==> src/rtl/isa_types.sv <==
// Shared RV32I types for the execute path: opcodes, funct3/funct7 codes,
// architectural state and decoded-instruction records, plus ALU op decoding.
package isa_types;

   localparam int XLEN = 32;

   typedef enum logic [6:0] {
      OPCODE_OP_IMM = 7'b0010011,
      OPCODE_OP     = 7'b0110011,
      OPCODE_LUI    = 7'b0110111,
      OPCODE_AUIPC  = 7'b0010111,
      OPCODE_JAL    = 7'b1101111,
      OPCODE_JALR   = 7'b1100111,
      OPCODE_BRANCH = 7'b1100011,
      OPCODE_LOAD   = 7'b0000011,
      OPCODE_STORE  = 7'b0100011
   } opcode_t;

   localparam logic [2:0] FUNCT3_SB = 3'b000;
   localparam logic [2:0] FUNCT3_SH = 3'b001;
   localparam logic [2:0] FUNCT3_SW = 3'b010;

   localparam logic [2:0] FUNCT3_LB  = 3'b000;
   localparam logic [2:0] FUNCT3_LH  = 3'b001;
   localparam logic [2:0] FUNCT3_LW  = 3'b010;
   localparam logic [2:0] FUNCT3_LBU = 3'b100;
   localparam logic [2:0] FUNCT3_LHU = 3'b101;

   localparam logic [2:0] FUNCT3_BEQ  = 3'b000;
   localparam logic [2:0] FUNCT3_BNE  = 3'b001;
   localparam logic [2:0] FUNCT3_BLT  = 3'b100;
   localparam logic [2:0] FUNCT3_BGE  = 3'b101;
   localparam logic [2:0] FUNCT3_BLTU = 3'b110;
   localparam logic [2:0] FUNCT3_BGEU = 3'b111;

   localparam logic [2:0] FUNCT3_ADD_SUB = 3'b000;
   localparam logic [2:0] FUNCT3_SLL     = 3'b001;
   localparam logic [2:0] FUNCT3_SLT     = 3'b010;
   localparam logic [2:0] FUNCT3_SLTU    = 3'b011;
   localparam logic [2:0] FUNCT3_XOR     = 3'b100;
   localparam logic [2:0] FUNCT3_SRL_SRA = 3'b101;
   localparam logic [2:0] FUNCT3_OR      = 3'b110;
   localparam logic [2:0] FUNCT3_AND     = 3'b111;

   localparam logic [6:0] FUNCT7_MULDIV = 7'b0000001;

   typedef enum logic [4:0] {
      ALU_ADD, ALU_SUB, ALU_SLL, ALU_SLT, ALU_SLTU, ALU_XOR, ALU_SRL, ALU_SRA,
      ALU_OR, ALU_AND, ALU_MUL, ALU_MULH, ALU_MULHSU, ALU_MULHU,
      ALU_DIV, ALU_DIVU, ALU_REM, ALU_REMU
   } alu_op_t;

   typedef struct packed {
      logic [0:31][XLEN-1:0] xregs;
      logic [XLEN-1:0]       pc;
   } reg_state_t;

   typedef struct packed {
      logic [6:0]      opcode;
      logic [4:0]      rd;
      logic [4:0]      rs1;
      logic [4:0]      rs2;
      logic [2:0]      funct3;
      logic [6:0]      funct7;
      logic [XLEN-1:0] i_imm;
      logic [XLEN-1:0] s_imm;
      logic [XLEN-1:0] b_imm;
      logic [XLEN-1:0] u_imm;
      logic [XLEN-1:0] j_imm;
   } decoded_instruction_t;

   // funct7[5] selects SUB only for register-register ops; on OP_IMM it is immediate bits.
   function automatic alu_op_t alu_op_for(input logic [2:0] funct3, input logic alt,
                                          input logic is_reg);
      alu_op_t op;
      case (funct3)
         FUNCT3_ADD_SUB: op = (is_reg && alt) ? ALU_SUB : ALU_ADD;
         FUNCT3_SLL:     op = ALU_SLL;
         FUNCT3_SLT:     op = ALU_SLT;
         FUNCT3_SLTU:    op = ALU_SLTU;
         FUNCT3_XOR:     op = ALU_XOR;
         FUNCT3_SRL_SRA: op = alt ? ALU_SRA : ALU_SRL;
         FUNCT3_OR:      op = ALU_OR;
         default:        op = ALU_AND;
      endcase
      return op;
   endfunction

   function automatic alu_op_t muldiv_op_for(input logic [2:0] funct3);
      alu_op_t op;
      case (funct3)
         3'b000:  op = ALU_MUL;
         3'b001:  op = ALU_MULH;
         3'b010:  op = ALU_MULHSU;
         3'b011:  op = ALU_MULHU;
         3'b100:  op = ALU_DIV;
         3'b101:  op = ALU_DIVU;
         3'b110:  op = ALU_REM;
         default: op = ALU_REMU;
      endcase
      return op;
   endfunction

endpackage

==> src/rtl/instr_alu.sv <==
// Combinational integer ALU shared by OP and OP_IMM. RV32M multiply/divide is
// present only when INSTR_COMPUTE_M_EXT_EN is defined.
module instr_alu
   import isa_types::*;
(
   input  alu_op_t         op,
   input  logic [XLEN-1:0] a,
   input  logic [XLEN-1:0] b,
   output logic [XLEN-1:0] result
);

   logic [4:0] shamt;
   assign shamt = b[4:0];

`ifdef INSTR_COMPUTE_M_EXT_EN
   logic              a_signed;
   logic              b_signed;
   logic [2*XLEN-1:0] mul_a;
   logic [2*XLEN-1:0] mul_b;
   logic [2*XLEN-1:0] product;
   logic              div_zero;
   logic              div_overflow;
   logic [XLEN-1:0]   b_safe;
   logic [XLEN-1:0]   quot_s;
   logic [XLEN-1:0]   rem_s;

   // One 64-bit multiplier; operand extension picks the MULH/MULHSU/MULHU flavour.
   assign a_signed = (op == ALU_MULH) || (op == ALU_MULHSU);
   assign b_signed = (op == ALU_MULH);
   assign mul_a    = {{XLEN{a_signed & a[XLEN-1]}}, a};
   assign mul_b    = {{XLEN{b_signed & b[XLEN-1]}}, b};
   assign product  = mul_a * mul_b;

   // Zero and MIN/-1 divisors are steered to 1 so the divider never sees an undefined case.
   assign div_zero     = (b == '0);
   assign div_overflow = (a == {1'b1, {(XLEN-1){1'b0}}}) && (b == '1);
   assign b_safe       = (div_zero || div_overflow) ? {{(XLEN-1){1'b0}}, 1'b1} : b;
   assign quot_s       = $signed(a) / $signed(b_safe);
   assign rem_s        = $signed(a) % $signed(b_safe);
`endif

   always_comb begin
      result = '0;
      case (op)
         ALU_ADD:  result = a + b;
         ALU_SUB:  result = a - b;
         ALU_SLL:  result = a << shamt;
         ALU_SLT:  result = {{(XLEN-1){1'b0}}, $signed(a) < $signed(b)};
         ALU_SLTU: result = {{(XLEN-1){1'b0}}, a < b};
         ALU_XOR:  result = a ^ b;
         ALU_SRL:  result = a >> shamt;
         ALU_SRA:  result = $unsigned($signed(a) >>> shamt);
         ALU_OR:   result = a | b;
         ALU_AND:  result = a & b;
`ifdef INSTR_COMPUTE_M_EXT_EN
         ALU_MUL:    result = product[XLEN-1:0];
         ALU_MULH,
         ALU_MULHSU,
         ALU_MULHU:  result = product[2*XLEN-1:XLEN];
         ALU_DIV:    result = div_zero ? '1 : (div_overflow ? a : quot_s);
         ALU_DIVU:   result = div_zero ? '1 : a / b_safe;
         ALU_REM:    result = div_zero ? a : (div_overflow ? '0 : rem_s);
         ALU_REMU:   result = div_zero ? a : a % b_safe;
`endif
         default:  result = '0;
      endcase
   end

endmodule

==> src/rtl/instr_compute.sv <==
// Registered RV32I execute unit: store data, rd writeback and PC redirect, one
// cycle after sampling. INSTR_COMPUTE_M_EXT_EN enables RV32M on OP/funct7=0000001.
module instr_compute
   import isa_types::*;
(
   input  logic                 clk,
   input  logic                 rst_n,
   input  reg_state_t           reg_state,
   input  logic [XLEN-1:0]      load_val,
   input  decoded_instruction_t curr_instr,
   output logic [XLEN-1:0]      store_val,
   output logic                 store_enable,
   output logic [XLEN-1:0]      rd_out_val,
   output logic                 rd_out_enable,
   output logic [XLEN-1:0]      jump_target_addr,
   output logic                 jump_enable
);

`ifdef INSTR_COMPUTE_M_EXT_EN
   localparam bit M_EXT = 1'b1;
`else
   localparam bit M_EXT = 1'b0;
`endif

   logic [XLEN-1:0] rs1v;
   logic [XLEN-1:0] rs2v;
   logic [XLEN-1:0] pc;
   logic [XLEN-1:0] pc_plus4;
   alu_op_t         alu_op;
   logic [XLEN-1:0] alu_b;
   logic [XLEN-1:0] alu_result;
   logic            branch_taken;
   logic [XLEN-1:0] load_ext;

   logic [XLEN-1:0] next_store_val;
   logic            next_store_enable;
   logic [XLEN-1:0] next_rd_val;
   logic            next_rd_enable;
   logic [XLEN-1:0] next_target;
   logic            next_jump;

   // The store address is formed outside this unit, so s_imm has no consumer here.
   logic unused_s_imm;
   assign unused_s_imm = ^curr_instr.s_imm;

   assign rs1v     = (curr_instr.rs1 == 5'd0) ? '0 : reg_state.xregs[curr_instr.rs1];
   assign rs2v     = (curr_instr.rs2 == 5'd0) ? '0 : reg_state.xregs[curr_instr.rs2];
   assign pc       = reg_state.pc;
   assign pc_plus4 = pc + 32'd4;

   always_comb begin
      alu_b  = curr_instr.i_imm;
      alu_op = alu_op_for(curr_instr.funct3, curr_instr.funct7[5], 1'b0);
      if (curr_instr.opcode == OPCODE_OP) begin
         alu_b  = rs2v;
         alu_op = (curr_instr.funct7 == FUNCT7_MULDIV) ? muldiv_op_for(curr_instr.funct3)
                                                       : alu_op_for(curr_instr.funct3,
                                                                    curr_instr.funct7[5], 1'b1);
      end
   end

   instr_alu u_alu (
      .op     (alu_op),
      .a      (rs1v),
      .b      (alu_b),
      .result (alu_result)
   );

   always_comb begin
      branch_taken = 1'b0;
      case (curr_instr.funct3)
         FUNCT3_BEQ:  branch_taken = (rs1v == rs2v);
         FUNCT3_BNE:  branch_taken = (rs1v != rs2v);
         FUNCT3_BLT:  branch_taken = ($signed(rs1v) <  $signed(rs2v));
         FUNCT3_BGE:  branch_taken = ($signed(rs1v) >= $signed(rs2v));
         FUNCT3_BLTU: branch_taken = (rs1v <  rs2v);
         FUNCT3_BGEU: branch_taken = (rs1v >= rs2v);
         default:     branch_taken = 1'b0;
      endcase
   end

   // Reserved load widths fall through to a full-word load.
   always_comb begin
      case (curr_instr.funct3)
         FUNCT3_LB:  load_ext = {{(XLEN-8){load_val[7]}}, load_val[7:0]};
         FUNCT3_LH:  load_ext = {{(XLEN-16){load_val[15]}}, load_val[15:0]};
         FUNCT3_LBU: load_ext = {{(XLEN-8){1'b0}}, load_val[7:0]};
         FUNCT3_LHU: load_ext = {{(XLEN-16){1'b0}}, load_val[15:0]};
         default:    load_ext = load_val;
      endcase
   end

   always_comb begin
      next_store_val    = '0;
      next_store_enable = 1'b0;
      next_rd_val       = '0;
      next_rd_enable    = 1'b0;
      next_target       = '0;
      next_jump         = 1'b0;
      case (curr_instr.opcode)
         OPCODE_OP_IMM: begin
            next_rd_val    = alu_result;
            next_rd_enable = 1'b1;
         end
         OPCODE_OP: begin
            if (curr_instr.funct7 != FUNCT7_MULDIV || M_EXT) begin
               next_rd_val    = alu_result;
               next_rd_enable = 1'b1;
            end
         end
         OPCODE_LUI: begin
            next_rd_val    = curr_instr.u_imm;
            next_rd_enable = 1'b1;
         end
         OPCODE_AUIPC: begin
            next_rd_val    = pc + curr_instr.u_imm;
            next_rd_enable = 1'b1;
         end
         OPCODE_JAL: begin
            next_rd_val    = pc_plus4;
            next_rd_enable = 1'b1;
            next_target    = pc + curr_instr.j_imm;
            next_jump      = 1'b1;
         end
         OPCODE_JALR: begin
            next_rd_val    = pc_plus4;
            next_rd_enable = 1'b1;
            next_target    = (rs1v + curr_instr.i_imm) & ~{{(XLEN-1){1'b0}}, 1'b1};
            next_jump      = 1'b1;
         end
         OPCODE_BRANCH: begin
            next_jump   = branch_taken;
            next_target = branch_taken ? pc + curr_instr.b_imm : '0;
         end
         OPCODE_LOAD: begin
            next_rd_val    = load_ext;
            next_rd_enable = 1'b1;
         end
         OPCODE_STORE: begin
            next_store_val    = rs2v;
            next_store_enable = 1'b1;
         end
         default: ;
      endcase
      if (curr_instr.rd == 5'd0) begin
         next_rd_val    = '0;
         next_rd_enable = 1'b0;
      end
   end

   always_ff @(posedge clk or negedge rst_n) begin
      if (!rst_n) begin
         store_val        <= '0;
         store_enable     <= 1'b0;
         rd_out_val       <= '0;
         rd_out_enable    <= 1'b0;
         jump_target_addr <= '0;
         jump_enable      <= 1'b0;
      end else begin
         store_val        <= next_store_val;
         store_enable     <= next_store_enable;
         rd_out_val       <= next_rd_val;
         rd_out_enable    <= next_rd_enable;
         jump_target_addr <= next_target;
         jump_enable      <= next_jump;
      end
   end

endmodule

==> config.mk <==
export PLATFORM = ihp-sg13g2
export DESIGN_NAME = instr_compute
export DESIGN_NICKNAME = d
export VERILOG_FILES = /design/src/rtl/isa_types.sv /design/src/rtl/instr_alu.sv /design/src/rtl/instr_compute.sv
export SDC_FILE = /design/constraint.sdc
export NUM_CORES = 2
export LEC_CHECK = 0
export BUFFER_PORTS_ARGS = -buffer_cell sg13g2_buf_2
export CAP_MARGIN = 20
export CORE_MARGIN = 17
export CORE_UTILIZATION = 25
export CTS_CLUSTER_SIZE = 4
export DETAILED_ROUTE_END_ITERATION = 6
export PLACE_DENSITY = 0.55
export SYNTH_ARGS = -nofsm -noshare
export SYNTH_HDL_FRONTEND = slang
export SYNTH_SLANG_ARGS = --single-unit
==> constraint.sdc <==
create_clock -name clk -period 9.8 [get_ports clk]
set_clock_uncertainty 0.1 [all_clocks]
set_input_delay 2.45 -clock clk [delete_from_list [all_inputs] [get_ports clk]]
set_output_delay 2.45 -clock clk [all_outputs]
set_load 0.03 [all_outputs]
=== After elaboration in Yosys (flattened, before gate mapping) ===
Index checks and enable logic that the tools add are counted.

* Register bits: 99
* Output and inout bits: 99
* Logic and storage cells: 95

* Muxes and demuxes: 30
* Equality and inequality tests: 29
* Shift-type cells: 3
* Bitwise operators: 5
* Reduce and logical (&&, ||, !) cells: 7
* $add $sub $neg: 7
* Magnitude comparators: 8

{| class="wikitable"
|+ Operators by type and width
! operator !! count
|-
| 32-bit two-way mux || 11
|-
| 32-bit binary-select mux with 5-bit select || 2
|-
| 32-bit case mux with 10 select lines || 1
|-
| 32-bit case mux with 6 select lines || 1
|-
| 32-bit adder || 5
|-
| 32-bit less-than comparator || 4
|-
| 32-bit case mux with 4 select lines || 1
|-
| 32-bit case mux with 3 select lines || 1
|-
| 32-bit greater-or-equal comparator || 2
|-
| 4-bit case mux with 7 select lines || 2
|-
| 5-bit case mux with 7 select lines || 1
|-
| 32-bit by 3-bit adder with 32-bit output, second input constant || 1
|-
| 32-bit bitwise AND || 1
|-
| 32-bit == test || 1
|-
| 32-bit inequality test || 1
|-
| 32-bit OR || 1
|-
| 32-bit by 5-bit << shifter with 32-bit output || 1
|-
| 32-bit by 5-bit right shift with 32-bit output || 1
|-
| 32-bit by 5-bit >>> shifter with 32-bit output || 1
|-
| 32-bit subtractor || 1
|-
| 32-bit bitwise XOR || 1
|-
| 7-bit by 6-bit == test with 1-bit output, second input constant || 3
|-
| 7-bit == test, second input constant || 3
|-
| 5-bit by 3-bit == test with 1-bit output, second input constant || 4
|-
| 20 further kinds || 38
|}

=== Logic depth before layout (Yosys ltp) ===
* Depth after elaboration: 11
* Gate-level depth with buffers: 36
* Depth with buffers taken out: 24

=== Modules after synthesis ===
Synthesis repeated with hierarchy kept, for this count alone.

* Cell total of the unflattened synthesis: 4609
* Area, all modules: 67442.2 µm²

{| class="wikitable"
|+ By module, submodules not included
! module !! instances !! area an instance (µm²) !! sequential area each (µm²) !! cells each
|-
| instr_compute || 1 || 52322.4 || 4849.9 || 3134
|-
| instr_alu || 1 || 15119.8 || 0.0 || 1475
|}

=== Least setup slack after synthesis ===
No wires, ideal clock.

* Path type: input to register
* Start: in curr_instr[172] in the netlist's numbering
* End: reg jump_target_addr[27]
* Setup slack: 3368 ps
* Arrival time: 6213 ps
* Stages: 32
* Library setup time: 119 ps
* Required time: 9581 ps
* Path buffers: 16
* Cells stage by stage: buf_16 > buf_8 > buf_16 > buf_8 > buf_8 > buf_4 > buf_8 > buf_8 > buf_8 > buf_8 > buf_2 > buf_2 > mux4_1 > mux4_1 > o21ai_1 > buf_2 > xor2_1 > nor2_1 > and2_1 > nand3b_1 > or4_1 > buf_1 > o21ai_1 > nor2_1 > a21o_1 > o21ai_1 > mux2_1 > o21ai_1 > buf_2 > buf_4 > o21ai_1 > a21o_1

* Cells in the longest elaborated chain, start to end: 9
* Elaborated cells on any way between the ends: 15

{| class="wikitable"
|+ RTL lines
! item !! RTL line !! RTL
|-
| from (decl) || instr_compute.sv:10 || <nowiki>input decoded_instruction_t curr_instr,</nowiki>
|-
| 5-bit NOT with 6-bit output (implied by the code) || instr_compute.sv:47 || <nowiki>assign rs2v = (curr_instr.rs2 == 5'd0) ? '0 : reg_state.xregs[curr_instr.rs2];</nowiki>
|-
| 32-bit binary-select mux with 5-bit select || instr_compute.sv:47 ||
|-
| 32-bit two-way mux (implied by the code) (2 in a row) || instr_compute.sv:47 ||
|-
| 32-bit two-way mux * || instr_compute.sv:47 ||
|-
| 32-bit greater-or-equal comparator (tied with other cells) || instr_compute.sv:77 || <nowiki>FUNCT3_BGEU: branch_taken = (rs1v >= rs2v);</nowiki>
|-
| 1-bit case mux with 6 select lines * || instr_compute.sv:71 || <nowiki>case (curr_instr.funct3)</nowiki>
|-
| 32-bit two-way mux * || instr_compute.sv:133 || <nowiki>next_target = branch_taken ? pc + curr_instr.b_imm : '0;</nowiki>
|-
| 32-bit case mux with 3 select lines * || instr_compute.sv:100 || <nowiki>case (curr_instr.opcode)</nowiki>
|-
| net next_target[27] || instr_compute.sv:39 || <nowiki>logic [XLEN-1:0] next_target;</nowiki>
|-
| to (signal assigned) || instr_compute.sv:164 || <nowiki>jump_target_addr <= next_target;</nowiki>
|-
| to (decl) || instr_compute.sv:15 || <nowiki>output logic [XLEN-1:0] jump_target_addr,</nowiki>
|}

Mark *: on every way through the listed nets, which the timed path passes. The rest lies on a longest branch. The select of a mux whose other input is x is not followed.

=== Worst setup path in the final report ===
* Start: in curr_instr[172] in the netlist's numbering
* End: reg jump_target_addr[9]

Same word-level chain as after synthesis.

==> metrics.txt <==
# TYPE chip_impl_metric gauge
chip_impl_info{name="status",value="finished, violations left"} 1
chip_impl_info{name="violations",value="fanout limit"} 1
chip_impl_metric{name="vias",unit=""} 41947
chip_impl_metric{name="grt_util_all_layers",unit=""} 0.119
chip_impl_metric{name="layout_cell_share_with_drive_strength_beyond_1",unit=""} 0.245
chip_impl_metric{name="layout_worst_path_cycle_share",unit=""} 0.824
chip_impl_metric{name="dpl_cell_area",unit="sq mm"} 0.0753
chip_impl_metric{name="area_of_all_placed_cells_without_fillers",unit="sq mm"} 0.0762
chip_impl_metric{name="cap_viol_max_count",unit=""} 0
chip_impl_metric{name="cts_inserted_buffers",unit=""} 17
chip_impl_metric{name="initial_core_util",unit=""} 0.251
chip_impl_metric{name="cts_sinks",unit=""} 99
chip_impl_info{name="worstHoldPathType",value="in -> async"} 1
chip_impl_metric{name="final_total_negative_setup_slack",unit="ns"} 0
chip_impl_metric{name="synth_compound_area_frac",unit=""} 0.174
chip_impl_metric{name="irDropWorstVdd",unit="uV"} 1960
chip_impl_metric{name="crit_arrival",unit="ns"} 8.10
chip_impl_info{name="crit_path_most_repeated_cell",value="sg13g2_buf_2"} 1
chip_impl_metric{name="netlist_area",unit="sq mm"} 0.0656
chip_impl_metric{name="grt_antenna_before_repair",unit=""} 18
chip_impl_metric{name="syn_to_final_growth",unit="%"} 16.1
chip_impl_metric{name="die_area",unit="sq mm"} 0.299
chip_impl_info{name="critical-path-top-delay-family",value="buffers and inverters"} 1
chip_impl_metric{name="die_w",unit="microns"} 546
chip_impl_metric{name="nets",unit=""} 7062
chip_impl_metric{name="grt_max_degree",unit=""} 17
chip_impl_metric{name="cts_hold_buf",unit=""} 0
chip_impl_metric{name="taps",unit=""} 0
chip_impl_info{name="post-synth-top-count-cell",value="sg13g2_mux4_1"} 1
chip_impl_metric{name="yosys.area_share.xor_xnor",unit=""} 0.0719
chip_impl_metric{name="drt_drc_violations_left",unit=""} 0
chip_impl_metric{name="synth.avg_cell_area",unit="sq um"} 14.5
chip_impl_metric{name="report.final.hold_viol_count",unit=""} 0
chip_impl_metric{name="leakagePower",unit="nW"} 11900
chip_impl_metric{name="groute.layer.metal2.usage",unit=""} 0.254
chip_impl_metric{name="mappedNetlistNets",unit=""} 5795
chip_impl_info{name="cell_accounting_for_the_most_synthesized_area",value="sg13g2_mux4_1"} 1
chip_impl_info{name="ys_top_cells_by_count",value="607 x sg13g2_mux4_1, 457 x sg13g2_nor2_1, 436 x sg13g2_o21ai_1"} 1
chip_impl_metric{name="via_per_inst",unit=""} 7.24
chip_impl_metric{name="ioPinCount",unit=""} 1381
chip_impl_info{name="path_class",value="in -> reg"} 1
chip_impl_metric{name="synthCells",unit=""} 4513
chip_impl_metric{name="synth.yosys.seq_area_share",unit=""} 0.0739
chip_impl_metric{name="rows",unit=""} 135
chip_impl_metric{name="timing.critical_path.required",unit="ns"} 9.82
chip_impl_info{name="setup.worst_path.start_class",value="input port"} 1
chip_impl_metric{name="layout_setup_ws",unit="ns"} 1.72
chip_impl_metric{name="placeableCoreArea",unit="sq mm"} 0.261
chip_impl_metric{name="grt_use_metal3",unit=""} 0.219
chip_impl_metric{name="synthMuxAreaShare",unit=""} 0.379
chip_impl_metric{name="ant_nets",unit=""} 0
chip_impl_metric{name="level_count_of_the_clock_h_tree",unit=""} 4
chip_impl_info{name="grt_busiest_layer",value="Metal2"} 1
chip_impl_metric{name="final-setup-viol-count",unit=""} 0
chip_impl_info{name="setup.worst_path.end_class",value="register"} 1
chip_impl_metric{name="first_pass_iters",unit=""} 5
chip_impl_info{name="tritoncts_clock_tree",value="done"} 1
chip_impl_metric{name="maximum_buffer_depth_of_the_clock_tree",unit=""} 2
chip_impl_info{name="dominant_combinational_cell_family_by_area_after_synthesis",value="multiplexers"} 1
chip_impl_metric{name="yosys_register_bits",unit=""} 99
chip_impl_metric{name="hold_slack",unit="ns"} 2.33
chip_impl_info{name="netlist_top_cells_area",value="sg13g2_mux4_1 35%, sg13g2_dfrbpq_1 7.4%, sg13g2_o21ai_1 6.0%, sg13g2_xnor2_1 5.2%, sg13g2_nor2_1 5.1%"} 1
chip_impl_metric{name="postCtsSetupBuffers",unit=""} 0
chip_impl_metric{name="globalRoutemetal4Util",unit=""} 0.00625
chip_impl_metric{name="worst-slew-pin-transition",unit="ns"} 0.937
chip_impl_metric{name="cts.repair.resized",unit=""} 0
chip_impl_metric{name="critical_path.max_stage_delay",unit="ns"} 0.62
chip_impl_metric{name="drv_fanout",unit=""} 1
chip_impl_metric{name="floorplan.die.height",unit="microns"} 546
chip_impl_metric{name="yosysTopAreaCellShare",unit=""} 0.352
chip_impl_metric{name="post-route-min-period",unit="ns"} 8.08
chip_impl_metric{name="dpl.hpwl",unit="microns"} 259000
chip_impl_info{name="cp_slowest_cell",value="sg13g2_o21ai_1"} 1
chip_impl_metric{name="yosysWarningCount",unit=""} 1
chip_impl_metric{name="drt_iter0_drc",unit=""} 3155
chip_impl_metric{name="register_clock_pin_slew_on_the_reported_worst_setup_and_hold_paths",unit="ns"} 0.03
chip_impl_metric{name="power.density_cell_area",unit="mW/mm^2"} 36.9
chip_impl_metric{name="sequential_cell_area",unit="sq mm"} 0.00485
chip_impl_metric{name="first_global_vias",unit=""} 42690
chip_impl_metric{name="pre_cts_ws",unit="ns"} 1.42
chip_impl_info{name="dominantRegCellSynth",value="sg13g2_dfrbpq_1"} 1
chip_impl_metric{name="overflow",unit=""} 0
chip_impl_metric{name="synth_cell_type_count",unit=""} 37
chip_impl_metric{name="totalWireLength",unit="microns"} 289000
chip_impl_metric{name="slew-limit-headroom",unit=""} 0.626
chip_impl_metric{name="synthSimpleGateAreaFrac",unit=""} 0.190
chip_impl_metric{name="timing.critical_path.buf_inv",unit=""} 10
chip_impl_metric{name="max_clock_freq",unit="MHz"} 124
chip_impl_metric{name="timing.final.max_slew_violations",unit=""} 0
chip_impl_metric{name="route.detailed.wl_per_inst",unit="microns"} 49.9
chip_impl_metric{name="grt_first_pass_wirelength",unit="microns"} 388000
chip_impl_metric{name="multi_input_logic_area",unit="sq mm"} 0.0535
chip_impl_info{name="clock-root-buffer",value="sg13g2_buf_16"} 1
chip_impl_metric{name="highest_net_fanout_along_the_worst_path",unit=""} 8
chip_impl_info{name="rsz0062_at_grt",value="false"} 1
chip_impl_metric{name="layout.filler_cells",unit=""} 17902
chip_impl_metric{name="gp_congestion",unit=""} 0.693
chip_impl_metric{name="placement.io_buffers",unit=""} 1348
==> flip-flops by register name (all words and copies together), names as in the netlist <==
name and cells:
rd_out_val 32, jump_target_addr 32, rd_out_enable 1, store_val 32, jump_enable 1, store_enable 1
==> area by class of cell <==
| type | instances | area share |
|---|---|---|
| repair buffers | 1885 | 0.213 |
| clock buffers | 17 | 0.0101 |
| diodes | 3 | 0.000214 |
| multi-input cells | 3635 | 0.702 |
| clock inverters | 13 | 0.000929 |
| inverters | 142 | 0.0103 |
| flip-flops and latches | 99 | 0.0636 |
==> power breakdown <==
part / switching, mW / internal (mW)
clock: 0.168 / 0.255
combinational: 1.02 / 0.804
sequential: 0.00149 / 0.553
total: 1.19 / 1.61
==> stage by stage <==
stage	util	power (mW)	std cells
floorplan	-	1.77	4513
global placement	0.289	2.35	5761
detailed placement	0.289	2.37	5761
CTS	0.292	2.81	5791
global route	0.292	2.99	5793
finish	0.292	2.81	5794
==> worst max-delay path by stage <==
| stage | from | endpoint | slack, ns | depth (start not counted) |
|---|---|---|---|---|
| 2_1_floorplan | curr_instr[172] | jump_target_addr[27] | 3.37 | 32 |
| 3_3_place_gp | curr_instr[172] | rd_out_val[31] | 1.48 | 28 |
| 4_1_cts | curr_instr[172] | rd_out_val[31] | 1.72 | 28 |
| 5_1_grt | curr_instr[172] | rd_out_val[0] | 1.21 | 30 |
| 3_5_place_dp | curr_instr[172] | rd_out_val[31] | 1.42 | 28 |
| 6_report | curr_instr[172] | jump_target_addr[9] | 1.72 | 25 |
==> kinds of logic (layout without fill, tap and decap cells) <==
family / count (synthesis) / after routing
AOI/OAI and AO/OA: 1116 / 1116
xor gates and xnor gates: 325 / 325
buffers and inverters: 779 / 2057
DFF: 99 / 99
muxes: 703 / 703
other: 0 / 3
and+or+nand+nor: 1491 / 1491
==> placed cells by master (no fill, tap or decap), types with 88 or more instances in the layout <==
cell type and count:
sg13g2_a22oi_1 155, sg13g2_and2_1 100, sg13g2_o21ai_1 436, sg13g2_a21oi_1 310, sg13g2_buf_1 514, sg13g2_xnor2_1 233, sg13g2_mux2_1 96, sg13g2_nand2b_1 88
sg13g2_dfrbpq_1 99, sg13g2_buf_2 1365, sg13g2_inv_1 149, sg13g2_a21o_1 98, sg13g2_nand2_1 411, sg13g2_a221oi_1 113, sg13g2_nand3_1 91, sg13g2_nor2_1 457
sg13g2_mux4_1 607, sg13g2_xor2_1 92
==> routing by layer <==
layer	wire length, microns	part of all wire	vias up
Metal1	-	-	19910
Metal2	128000	0.44	20244
Metal3	146000	0.50	1709
Metal4	14400	0.050	84
Metal5	911	0.0032	-
(Power assumes the default switching activity.)
